--- src/rtl/mips_mem_master.sv ---
// CPU-side bus initiator: arbitrates data (priority) and fetch requests, one word transfer at a time.
// Latency: strobe one cycle after accept, done one cycle after the non-stalled strobe edge; waitrequest stretches BUS.
module mips_mem_master #(
    parameter logic [31:0] RESET_VECTOR = 32'hBFC00000
) (
    input  logic        clk,
    input  logic        reset,
    input  logic        fetch_req,
    input  logic [31:0] fetch_addr,
    output logic        fetch_done,
    output logic [31:0] fetch_instr,
    output logic        fetch_err,
    input  logic        data_req,
    input  logic        data_we,
    input  logic [1:0]  data_size,
    input  logic        data_signed,
    input  logic [31:0] data_addr,
    input  logic [31:0] data_wdata,
    output logic        data_done,
    output logic [31:0] data_rdata,
    output logic        data_err,
    output logic [31:0] address,
    output logic        read,
    output logic        write,
    output logic [3:0]  byteenable,
    output logic [31:0] writedata,
    input  logic        waitrequest,
    input  logic [31:0] readdata
);
    typedef enum logic [1:0] {IDLE, BUS, RESP} state_t;

    state_t      state;
    logic        cur_data;
    logic        cur_we;
    logic        cur_signed;
    logic [1:0]  cur_size;
    logic [1:0]  cur_lo;

    // Request selection in IDLE: data wins, a fetch behaves as an aligned word read.
    logic [31:0] sel_addr;
    logic [1:0]  sel_size;
    logic        sel_we;
    logic        sel_mis;
    logic [3:0]  sel_be;
    logic [31:0] sel_wd;

    always_comb begin
        sel_addr = data_req ? data_addr : fetch_addr;
        sel_size = data_req ? data_size : 2'b10;
        sel_we   = data_req & data_we;
        sel_mis  = 1'b0;
        sel_be   = 4'b1111;
        sel_wd   = data_wdata;
        case (sel_size)
            2'b00: begin
                sel_be = 4'b0001 << sel_addr[1:0];
                sel_wd = {4{data_wdata[7:0]}};
            end
            2'b01: begin
                sel_mis = sel_addr[0];
                sel_be  = sel_addr[1] ? 4'b1100 : 4'b0011;
                sel_wd  = {2{data_wdata[15:0]}};
            end
            default: sel_mis = |sel_addr[1:0];
        endcase
    end

    // Load lane extraction and extension from the live bus data.
    logic [31:0] rd_byte_sh;
    logic [31:0] rd_half_sh;
    logic [31:0] load_val;

    always_comb begin
        rd_byte_sh = readdata >> {cur_lo, 3'b000};
        rd_half_sh = readdata >> {cur_lo[1], 4'b0000};
        case (cur_size)
            2'b00:   load_val = {{24{cur_signed & rd_byte_sh[7]}}, rd_byte_sh[7:0]};
            2'b01:   load_val = {{16{cur_signed & rd_half_sh[15]}}, rd_half_sh[15:0]};
            default: load_val = readdata;
        endcase
    end

    logic unused_ok;
    assign unused_ok = ^RESET_VECTOR;

    always_ff @(posedge clk) begin
        if (reset) begin
            state       <= IDLE;
            read        <= 1'b0;
            write       <= 1'b0;
            address     <= '0;
            byteenable  <= '0;
            writedata   <= '0;
            fetch_done  <= 1'b0;
            fetch_err   <= 1'b0;
            fetch_instr <= '0;
            data_done   <= 1'b0;
            data_err    <= 1'b0;
            data_rdata  <= '0;
            cur_data    <= 1'b0;
            cur_we      <= 1'b0;
            cur_signed  <= 1'b0;
            cur_size    <= '0;
            cur_lo      <= '0;
        end else begin
            fetch_done <= 1'b0;
            fetch_err  <= 1'b0;
            data_done  <= 1'b0;
            data_err   <= 1'b0;
            case (state)
                IDLE: begin
                    if (data_req || fetch_req) begin
                        cur_data   <= data_req;
                        cur_we     <= sel_we;
                        cur_signed <= data_signed;
                        cur_size   <= sel_size;
                        cur_lo     <= sel_addr[1:0];
                        if (sel_mis) begin
                            state <= RESP;
                            if (data_req) begin
                                data_done  <= 1'b1;
                                data_err   <= 1'b1;
                                data_rdata <= '0;
                            end else begin
                                fetch_done  <= 1'b1;
                                fetch_err   <= 1'b1;
                                fetch_instr <= '0;
                            end
                        end else begin
                            state      <= BUS;
                            read       <= ~sel_we;
                            write      <= sel_we;
                            address    <= {sel_addr[31:2], 2'b00};
                            byteenable <= sel_be;
                            writedata  <= sel_we ? sel_wd : '0;
                        end
                    end
                end
                BUS: begin
                    if (!waitrequest) begin
                        read  <= 1'b0;
                        write <= 1'b0;
                        state <= RESP;
                        if (cur_data) begin
                            data_done <= 1'b1;
                            if (!cur_we) data_rdata <= load_val;
                        end else begin
                            fetch_done  <= 1'b1;
                            fetch_instr <= readdata;
                        end
                    end
                end
                RESP:    state <= IDLE;
                default: state <= IDLE;
            endcase
        end
    end
endmodule

--- config.mk ---
export PLATFORM = ihp-sg13g2
export DESIGN_NAME = mips_mem_master
export DESIGN_NICKNAME = d
export VERILOG_FILES = /design/src/rtl/mips_mem_master.sv
export SDC_FILE = /design/constraint.sdc
export NUM_CORES = 1
export LEC_CHECK = 0
export ABC_AREA = 1
export BUFFER_PORTS_ARGS = -buffer_cell sg13g2_buf_2
export CORE_MARGIN = 30
export CORE_UTILIZATION = 30
export CTS_CLUSTER_SIZE = 5
export DETAILED_ROUTE_END_ITERATION = 12
export SLEW_MARGIN = 20
export SYNTH_ARGS = -nofsm -noshare
export SYNTH_HDL_FRONTEND = slang
export SYNTH_SLANG_ARGS = --single-unit
--- constraint.sdc ---
create_clock -name clk -period 1.15 [get_ports clk]
set_input_delay 0.115 -clock clk [delete_from_list [all_inputs] [get_ports clk]]
set_output_delay 0.115 -clock clk [all_outputs]
set_load 0.02 [all_outputs]
==> results of run 1 <==
==> cell type report <==
class                           count  area share, %
Inverter                           90           2.22
Clock buffer                       49           6.46
Tie cell                          147           4.58
Timing Repair Buffer              575           28.2
Sequential cell                   145           30.5
Clock inverter                     15          0.351
Multi-Input combinational cell    734           27.6
==> cell families after synthesis <==
kind of cell,Yosys count,share of synthesized area (%)
and+or+nand+nor,494,26.8
AOI/OAI and AO/OA,240,15.2
buffers and inverters,167,9.56
DFF,145,48.4
other,2,0.0989
==> registers in the layout (all words and copies together) (netlist names), 2 cells and up <==
name,count
byteenable,4
cur_lo,2
fetch_instr,32
state,2
data_rdata,32
cur_size,2
address,30
writedata,32
==> Yosys cell counts (all sizes together) <==
library cell	instances	share of area, %
a21oi	158	9.8
a22oi	18	1.3
nor2	36	2.0
nand4	1	0.074
or4	2	0.20
nor2b	63	3.9
tielo	1	0.049
inv	90	3.4
nand2	300	15
o21ai	62	3.8
dfrbpq	145	48
nand2b	33	2.0
nor3	5	0.31
a221oi	2	0.20
buf	77	6.1
nand3	54	3.3
tiehi	1	0.049
==> worst paths after layout <==
kind,cells past startpoint,start,slack (ps),end
setup / recovery,8,state[1],-30,address[29]
hold / removal,4,readdata[14],20,fetch_instr[14]
setup reg to reg,8,state[1],-30,address[29]
hold reg to reg,2,writedata[18],300,writedata[18]
==> placed cells by master, fill, tap and decap left out, drive strengths merged, types with 2 or more instances in the layout <==
cell type      n
or4            2
nand2b        33
o21ai         62
nor2          36
nor3           5
dlygate4sd3   89
inv          105
nand3         54
dfrbpq       145
buf          535
tiehi        145
a21oi        158
nor2b         63
a22oi         18
a221oi         2
tielo          2
nand2        300
==> worst register-to-register path, stage delays in order (launching register included) <==
cell and delay, ps:
dfrbpq_2 200, nor2_2 80, o21ai_1 100, buf_2 110, nor2_2 120, buf_4 150, buf_4 110, o21ai_1 70
a21oi_1 110
==> power groups by stage <==
stage | clock network [mW] | registers [mW] | logic (mW)
floorplan | 0 | 7.75 | 1.27
global placement | 0 | 7.57 | 2.53
detailed placement | 0 | 7.57 | 2.55
CTS | 6.19 | 7.52 | 2.93
global route | 6.44 | 7.55 | 3.52
finish | 6.12 | 7.52 | 3.24
==> per-stage QoR <==
step,utilization [%],cell area [um^2],hold slack [ps],setup TNS (ps)
floorplan,-,15700,229,0
global placement,39.6,19200,283,-10530
detailed placement,39.7,19200,293,-13490
global route,48.1,23300,5.25,-6320
CTS,46.7,22600,0.960,-155
finish,48.1,23300,19.2,-121
==> per-layer routing <==
layer	wire (um)	part of all wire (%)	vias up	track usage (%)
Metal1	-	-	4738	-
Metal5	164	0.34	-	0.0643
Metal2	24400	50	3955	18.2
Metal3	22500	46	230	13.3
Metal4	1460	3.0	10	0.219
==> timing repair <==
action                                  CTS  global route
pin swaps                                 6            11
gates resized for setup                  39            98
endpoints found under the setup margin   62           123
setup buffers                            17             8
endpoints found under the hold margin    58             1
cloned                                    0             0
hold buffers                             88             1
==> impl_metrics.py, run 1 <==
metrics = {
    "status": {
        "status": "finished, violations left",
        "violations": "max-fanout violations, negative setup slack",
    },
    "yosys": {
        "ys_seq_elements": 145,
        "ys_warn_count": 1,
        "syn_avg_cell_area_um2": 14.0,
        "synth_cell_types": 25,
        "synth_seq_area_share_pct": 48.4,
        "synth_area_um2": 14700,
        "syn-instance-count": 1048,
    },
    "sta": {
        "fin_crit_sh_pct": 102,
        "min_period_ps": 1180,
        "final_hold_viol_count": 0,
        "maxSlewViolCount": 0,
        "worstMarginPinSlew_ps": 219,
        "setup_slack_ps": -26.7,
        "drv_fanout": 1,
        "rsz0062_at_grt": "yes",
        "setup_viol": 17,
        "max_freq_ghz": 0.850,
        "clock_skew_ps": 6.60,
        "slew-limit-headroom_pct": 91.3,
    },
    "final_layout": {
        "num-nets-final": 1879,
        "areaGrowthSynthToFinish_pct": 58.5,
        "drive_gt1_share_pct": 28.8,
        "final_cells": 1755,
        "diodes": 0,
        "register_area_um2": 7110,
        "multiInputGateArea_um2": 6430,
        "fillers": 2882,
    },
    "critical_path": {
        "crit_family": "buffers and inverters",
        "worstSetupPathType": "reg2reg",
        "slowest_delay_ps": 200,
        "start_kind": "flop",
        "worst_ep_required_time_ps": 1380,
        "crit_path_end_kind": "flop",
        "path_max_fanout": 7,
        "critPathSlowestCell": "dfrbpq_2",
        "worst-path-buf-inv": 3,
        "path_cells": "nor2_2 -> o21ai_1 -> buf_2 -> nor2_2 -> buf_4 -> buf_4 -> o21ai_1 -> a21oi_1",
        "worst_ep_arrival_time_ps": 1410,
    },
    "cts": {
        "cts_buffers": 49,
        "cts_tree": "done",
        "clock_path_buffers": 3,
        "clk_pin_slew_ps": 30,
        "clk_latency_ps": 370,
        "clockRootBuffer": "buf_8",
        "cts_sinks": 145,
        "htreeDepth": 5,
    },
    "power": {
        "switching_share_pct": 22.2,
        "intPower_mw": 13.1,
        "ir_drop_v": 0.0192,
        "combinationalPowerShare_pct": 19.2,
        "p_leak_nw": 1750,
        "seqPwrFrac_pct": 44.5,
        "clockPowerShare_pct": 36.3,
        "power.total_mw": 16.9,
        "p_sw_mw": 3.74,
        "powerDensity_nw_per_um2": 725,
    },
    "detailed_routing": {
        "vias": 8933,
        "ant_nets": 0,
        "drt_wl_total_um": 48500,
        "drtIter0Drc": 479,
        "route.detailed.drc": 0,
        "post_drt_wl_per_cell_um": 27.6,
        "avgViaCountPerCell": 5.09,
        "dr.pass1.iters": 5,
    },
    "die": {
        "die_w_um": 281,
        "pin_count": 275,
        "nWellTaps": 0,
        "rows": 58,
        "die_y_um": 281,
        "core_area_um2": 48400,
        "die_area_um2": 79100,
        "start_util_pct": 30.3,
    },
    "place": {
        "pre_cts_ws_ps": -221,
        "placedCellCount": 1580,
        "portBuffers": 272,
        "dp_hpwl_um": 37900,
        "place_congestion": 0.607,
    },
    "global_routing": {
        "grt_antenna_before_repair": 0,
        "grt_pass1_vias": 9234,
        "gr-usage-all-layers_pct": 7.81,
        "grt_overflow": 0,
        "grt_pass1_wl_um": 69800,
        "grt_max_degree": 17,
    },
    "flow_run": {
        "maxCapViolations": 0,
    },
    "hold_path": {
        "worst_hold_path_type": "in2reg",
    },
}
Note: power is estimated with default switching activity, not from simulation.
==> run 2, diff against run 1 <==
--- a/config.mk
+++ b/config.mk
@@ -7,10 +7,13 @@
 export LEC_CHECK = 0
 export ABC_AREA = 1
 export BUFFER_PORTS_ARGS = -buffer_cell sg13g2_buf_2
+export CELL_PAD_IN_SITES_DETAIL_PLACEMENT = 1
+export CELL_PAD_IN_SITES_GLOBAL_PLACEMENT = 1
 export CORE_MARGIN = 30
 export CORE_UTILIZATION = 30
 export CTS_CLUSTER_SIZE = 5
 export DETAILED_ROUTE_END_ITERATION = 12
+export PLACE_DENSITY_LB_ADDON = 0.1
 export SLEW_MARGIN = 20
 export SYNTH_ARGS = -nofsm -noshare
 export SYNTH_HDL_FRONTEND = slang
==> impl_metrics.py, run 2 (same netlist as run 1, synthesis figures left out) <==
metrics = {
    "critical_path": {
        "r2r_cells": 13,
        "crit_path_frequent_cell": "nand2_2",
        "crit_family": "buffers and inverters",
        "path_cells": "inv_4 -> nor2_2 -> inv_2 -> o21ai_1 -> buf_1 -> nand2_2 -> inv_2 -> nand2_2 -> buf_8 -> buf_16 -> nand2_2 -> nand2_2 -> nor2b_1",
        "path_max_fanout": 5,
        "critPathCapture": "data_rdata[4]",
        "worst_ep_arrival_time_ps": 1480,
        "critPathSlowestCell": "dfrbpq_2",
        "reg2reg_from": "state[0]",
        "start_kind": "flop",
        "cp.depth": 13,
        "r2r_setup_slack_ps": -90,
        "crit_start": "state[0]",
        "worstSetupPathType": "reg2reg",
        "timing.rr.end": "data_rdata[4]",
        "slowest_delay_ps": 200,
        "worst-path-buf-inv": 6,
        "worst_ep_required_time_ps": 1400,
        "crit_path_end_kind": "flop",
    },
    "die": {
        "die_y_um": 281,
        "start_util_pct": 30.3,
        "core_area_um2": 48400,
        "pin_count": 275,
        "rows": 58,
        "die_w_um": 281,
        "nWellTaps": 0,
        "die_area_um2": 79100,
    },
    "status": {
        "violations": "max-fanout violations, negative setup slack",
        "status": "finished, violations left",
    },
    "cts": {
        "htreeDepth": 5,
        "clk_latency_ps": 380,
        "clk_pin_slew_ps": 30,
        "clock_path_buffers": 3,
        "cts_sinks": 145,
        "cts_buffers": 49,
        "cts_tree": "done",
        "clockRootBuffer": "buf_8",
    },
    "hold_path": {
        "worst_hold_path_type": "in2reg",
    },
    "detailed_routing": {
        "vias": 8823,
        "route.detailed.drc": 0,
        "drtIter0Drc": 434,
        "avgViaCountPerCell": 5.02,
        "post_drt_wl_per_cell_um": 28.4,
        "ant_nets": 0,
        "dr.pass1.iters": 5,
        "drt_wl_total_um": 49800,
    },
    "sta": {
        "whs_ps": 25.9,
        "setup_viol": 36,
        "fin_crit_sh_pct": 107,
        "rsz0062_at_grt": "yes",
        "maxSlewViolCount": 0,
        "min_period_ps": 1240,
        "fin_setup_tns_ps": -2140,
        "max_freq_ghz": 0.809,
        "drv_fanout": 1,
        "slew-limit-headroom_pct": 90.5,
        "final_hold_viol_count": 0,
        "worstMarginPinSlew_ps": 239,
        "setup_slack_ps": -86.0,
        "clock_skew_ps": 11.1,
    },
    "global_routing": {
        "grt_overflow": 0,
        "grt_use_metal3_pct": 12.1,
        "metal2_usage_pct": 21.1,
        "gr-usage-all-layers_pct": 8.07,
        "top_usage_layer": "Metal2",
        "grt_pass1_wl_um": 72400,
        "grt_antenna_before_repair": 0,
        "grt_max_degree": 17,
        "grt_pass1_vias": 9738,
        "globalRoutemetal4Util_pct": 0,
    },
    "place": {
        "dp_hpwl_um": 39500,
        "place_congestion": 0.563,
        "portBuffers": 272,
        "place_area_um2": 19400,
    },
    "final_layout": {
        "layout_commonest_cell": "buf_2",
        "largest_registers": "data_rdata x32, fetch_instr x32, writedata x32",
        "num-nets-final": 1880,
        "final_cell_mix": "buf_2 (304), nand2_1 (235), tiehi (145)",
        "diodes": 0,
        "final_util_pct": 48.6,
        "final_area_um2": 23500,
        "areaGrowthSynthToFinish_pct": 60.3,
        "drive_gt1_share_pct": 29.2,
    },
    "power": {
        "ir_drop_v": 0.0207,
        "p_leak_nw": 1570,
        "powerDensity_nw_per_um2": 721,
        "power.total_mw": 17.0,
    },
    "flow_run": {
        "maxCapViolations": 0,
    },
}
## run 2: metal layers
| layer | part of all wire (%) | routed length (um) |
|---|---|---|
| Metal3 | 41 | 20300 |
| Metal4 | 0.98 | 488 |
| Metal5 | 0 | 0 |
| Metal2 | 58 | 29000 |
## run 2: per-stage QoR
step	worst slack, ps	cells
after floorplan	19.5	1193
after global placement	-75.8	1578
after detailed placement	-194	1582
after CTS	-48.7	1747
after global routing	-172	1756
final	-86.0	1756
## run 2: worst min-delay path by stage
stage	startpoint	slack (ps)	to	cells past startpoint
after floorplan	data_wdata[0]	230	writedata[0]	2
after global placement	byteenable[3]	280	byteenable[3]	2
after detailed placement	byteenable[3]	280	byteenable[3]	2
after CTS	fetch_addr[3]	0.8	address[3]	4
after global routing	data_wdata[14]	20	writedata[14]	5
final	fetch_addr[31]	30	address[31]	4
## run 2: layout make-up
cell class,instances,area (um^2)
flip-flops and latches,145,7110
clock buffers,49,1500
inverters,90,510
repair buffers,576,6810
fillers,3459,24900
multi-input cells,734,6460
clock inverters,15,81.6
tie cells,147,1070
## run 2: power breakdown
group / total, mW / internal, mW / switching, mW
Combinational: 3.35 / 1.69 / 1.66
Clock: 6.12 / 4.16 / 1.95
Sequential: 7.51 / 7.37 / 0.139
## run 2: timing repair
action / 4_1_cts / 5_1_grt
hold endpoints to repair: 63 / 2
gates cloned: 0 / 0
endpoints found under the setup margin: 67 / 106
setup buffers: 18 / 14
gates resized for setup: 62 / 91
pin swaps: 8 / 11
hold buffers: 84 / 2
## run 2: worst min-delay path: cells and delay by family
kind                   cells  cell delay [ps]
AOI/OAI and AO/OA          2              120
and+or+nand+nor            1               60
buffers and inverters      1               60
==> run 3, diff against run 2 <==
==> constraint.sdc (replaced) <==
create_clock -name clk -period 1.3 [get_ports clk]
set_input_delay 0.13 -clock clk [delete_from_list [all_inputs] [get_ports clk]]
set_output_delay 0.13 -clock clk [all_outputs]
set_load 0.02 [all_outputs]
==> impl_metrics.py, run 3 (same netlist as run 1, synthesis figures left out) <==
metrics = {
    "detailed_routing": {
        "dr.pass1.iters": 4,
        "wl_metal3_um": 19800,
        "drtIter0Drc": 350,
        "ant_nets": 0,
        "post_drt_wl_per_cell_um": 28.7,
        "vias": 8450,
        "metal2_length_um": 27100,
        "drt_wl_total_um": 47600,
        "route.detailed.drc": 0,
        "dr_wl_metal4_um": 680,
        "avgViaCountPerCell": 5.09,
    },
    "critical_path": {
        "worst_ep_arrival_time_ps": 1460,
        "worstSetupPathType": "reg2reg",
        "path_max_fanout": 7,
        "crit_path_end_kind": "flop",
        "start_kind": "flop",
        "worst_ep_required_time_ps": 1560,
    },
    "die": {
        "die_w_um": 281,
        "die_area_um2": 79100,
        "core_area_um2": 48400,
        "die_y_um": 281,
        "start_util_pct": 30.3,
        "nWellTaps": 0,
        "rows": 58,
        "pin_count": 275,
    },
    "final_layout": {
        "final_cell_mix": "buf_2 (301), nand2_1 (283), a21oi_1 (156)",
        "diodes": 0,
        "final_area_um2": 21300,
        "areaGrowthSynthToFinish_pct": 45.2,
        "layout_commonest_cell": "buf_2",
        "drive_gt1_share_pct": 25.1,
        "largest_registers": "data_rdata x32, fetch_instr x32, writedata x32",
        "num-nets-final": 1783,
        "final_util_pct": 44.1,
    },
    "sta": {
        "max_freq_ghz": 0.829,
        "worstMarginPinSlew_ps": 242,
        "setup_viol": 0,
        "slew-limit-headroom_pct": 90.4,
        "min_period_ps": 1210,
        "maxSlewViolCount": 0,
        "fin_crit_sh_pct": 92.7,
        "clock_skew_ps": 3.87,
        "final_hold_viol_count": 0,
        "rsz0062_at_grt": "yes",
        "drv_fanout": 1,
    },
    "global_routing": {
        "grt_pass1_vias": 9268,
        "grt_overflow": 0,
        "grt_antenna_before_repair": 0,
        "grt_max_degree": 17,
        "grt_pass1_wl_um": 68900,
        "gr-usage-all-layers_pct": 7.75,
    },
    "hold_path": {
        "worst_hold_path_type": "in2reg",
    },
    "power": {
        "ir_drop_v": 0.0355,
        "switching_share_pct": 21.8,
        "seqPwrFrac_pct": 46.2,
        "clockPowerShare_pct": 37.4,
        "p_sw_mw": 3.14,
        "combinationalPowerShare_pct": 16.3,
        "powerDensity_nw_per_um2": 674,
        "p_leak_nw": 1670,
        "intPower_mw": 11.2,
    },
    "cts": {
        "cts_tree": "done",
        "htreeDepth": 5,
        "cts_buffers": 49,
        "cts_sinks": 145,
        "clk_latency_ps": 370,
        "clock_path_buffers": 3,
        "clockRootBuffer": "buf_8",
        "clk_pin_slew_ps": 30,
    },
    "place": {
        "dp_hpwl_um": 39000,
        "portBuffers": 272,
        "place_congestion": 0.564,
        "place_area_um2": 18600,
    },
    "flow_run": {
        "maxCapViolations": 0,
    },
    "status": {
        "status": "finished, violations left",
        "violations": "max-fanout violations",
    },
}
==> run 3: cell count changes in the layout (fill, tap and decap cells not counted), moves of 3 or more <==
cell | previous run | this run
nand2_1 | 235 | 283
nand2_2 | 65 | 17
dlygate4sd3_1 | 86 | 49
buf_8 | 76 | 51
buf_1 | 124 | 100
buf_16 | 31 | 16
a21oi_1 | 142 | 156
a21oi_2 | 16 | 2
buf_4 | 4 | 10
buf_2 | 304 | 301
==> run 3: metrics by stage <==
stage                     instances  TNS (ps)  hold slack [ps]  setup slack [ps]  total power [mW]
after floorplan                1193         0              244               170              7.98
after global placement         1533     -27.0              287             -11.9              8.82
after detailed placement       1533      -194              289             -25.6              8.84
after CTS                      1649         0             2.26              1.91              14.4
after global routing           1659     -41.8             3.33             -11.4              15.0
final                          1659         0             23.7              94.3              14.4
==> run 3: timing repair <==
item / in CTS / in global routing
pin swaps: 1 / 9
resized for setup: 1 / 45
setup buffers: 4 / 11
hold buffers: 48 / 2
endpoints found under the hold margin: 40 / 2
endpoints found under the setup margin: 2 / 120
==> run 3: power groups by stage <==
stage | Sequential [mW] | Clock [mW] | Combinational (mW)
after global placement | 6.69 | 0 | 2.12
final | 6.65 | 5.38 | 2.35
after global routing | 6.68 | 5.71 | 2.61
after CTS | 6.65 | 5.49 | 2.26
after detailed placement | 6.70 | 0 | 2.14
after floorplan | 6.86 | 0 | 1.12
==> run 3: per-layer routing <==
metal	global-route usage (%)	part of all wire, %	vias up
Metal5	0	0	-
Metal4	0.0214	1.4	0
Metal3	11.7	42	91
Metal2	20.2	57	3824
Metal1	-	-	4535
==> run 3: critical path, cell delays in order, from the launching register on <==
cell	delay [ps]
dfrbpq_2	190
inv_2	50
nor2_2	110
inv_4	50
o21ai_1	150
nand2_2	100
a21oi_2	90
buf_8	100
buf_2	100
nand2_1	80
nor2b_1	80
==> run 3: final timing paths <==
kind / startpoint / to / slack, ps / depth (start not counted)
min reg2reg: read / read / 300 / 2
max: state[0] / data_rdata[16] / 90 / 10
min: fetch_addr[9] / address[9] / 20 / 4
max reg2reg: state[0] / data_rdata[16] / 90 / 10
==> run 3: cell type report <==
type	instances	area, um^2
clock buffers	49	1500
clock inverters	15	81.6
fillers	3551	27100
inverters	90	513
multi-input cells	734	6210
flip-flops and latches	145	7110
tie cells	147	1070
repair buffers	479	4840
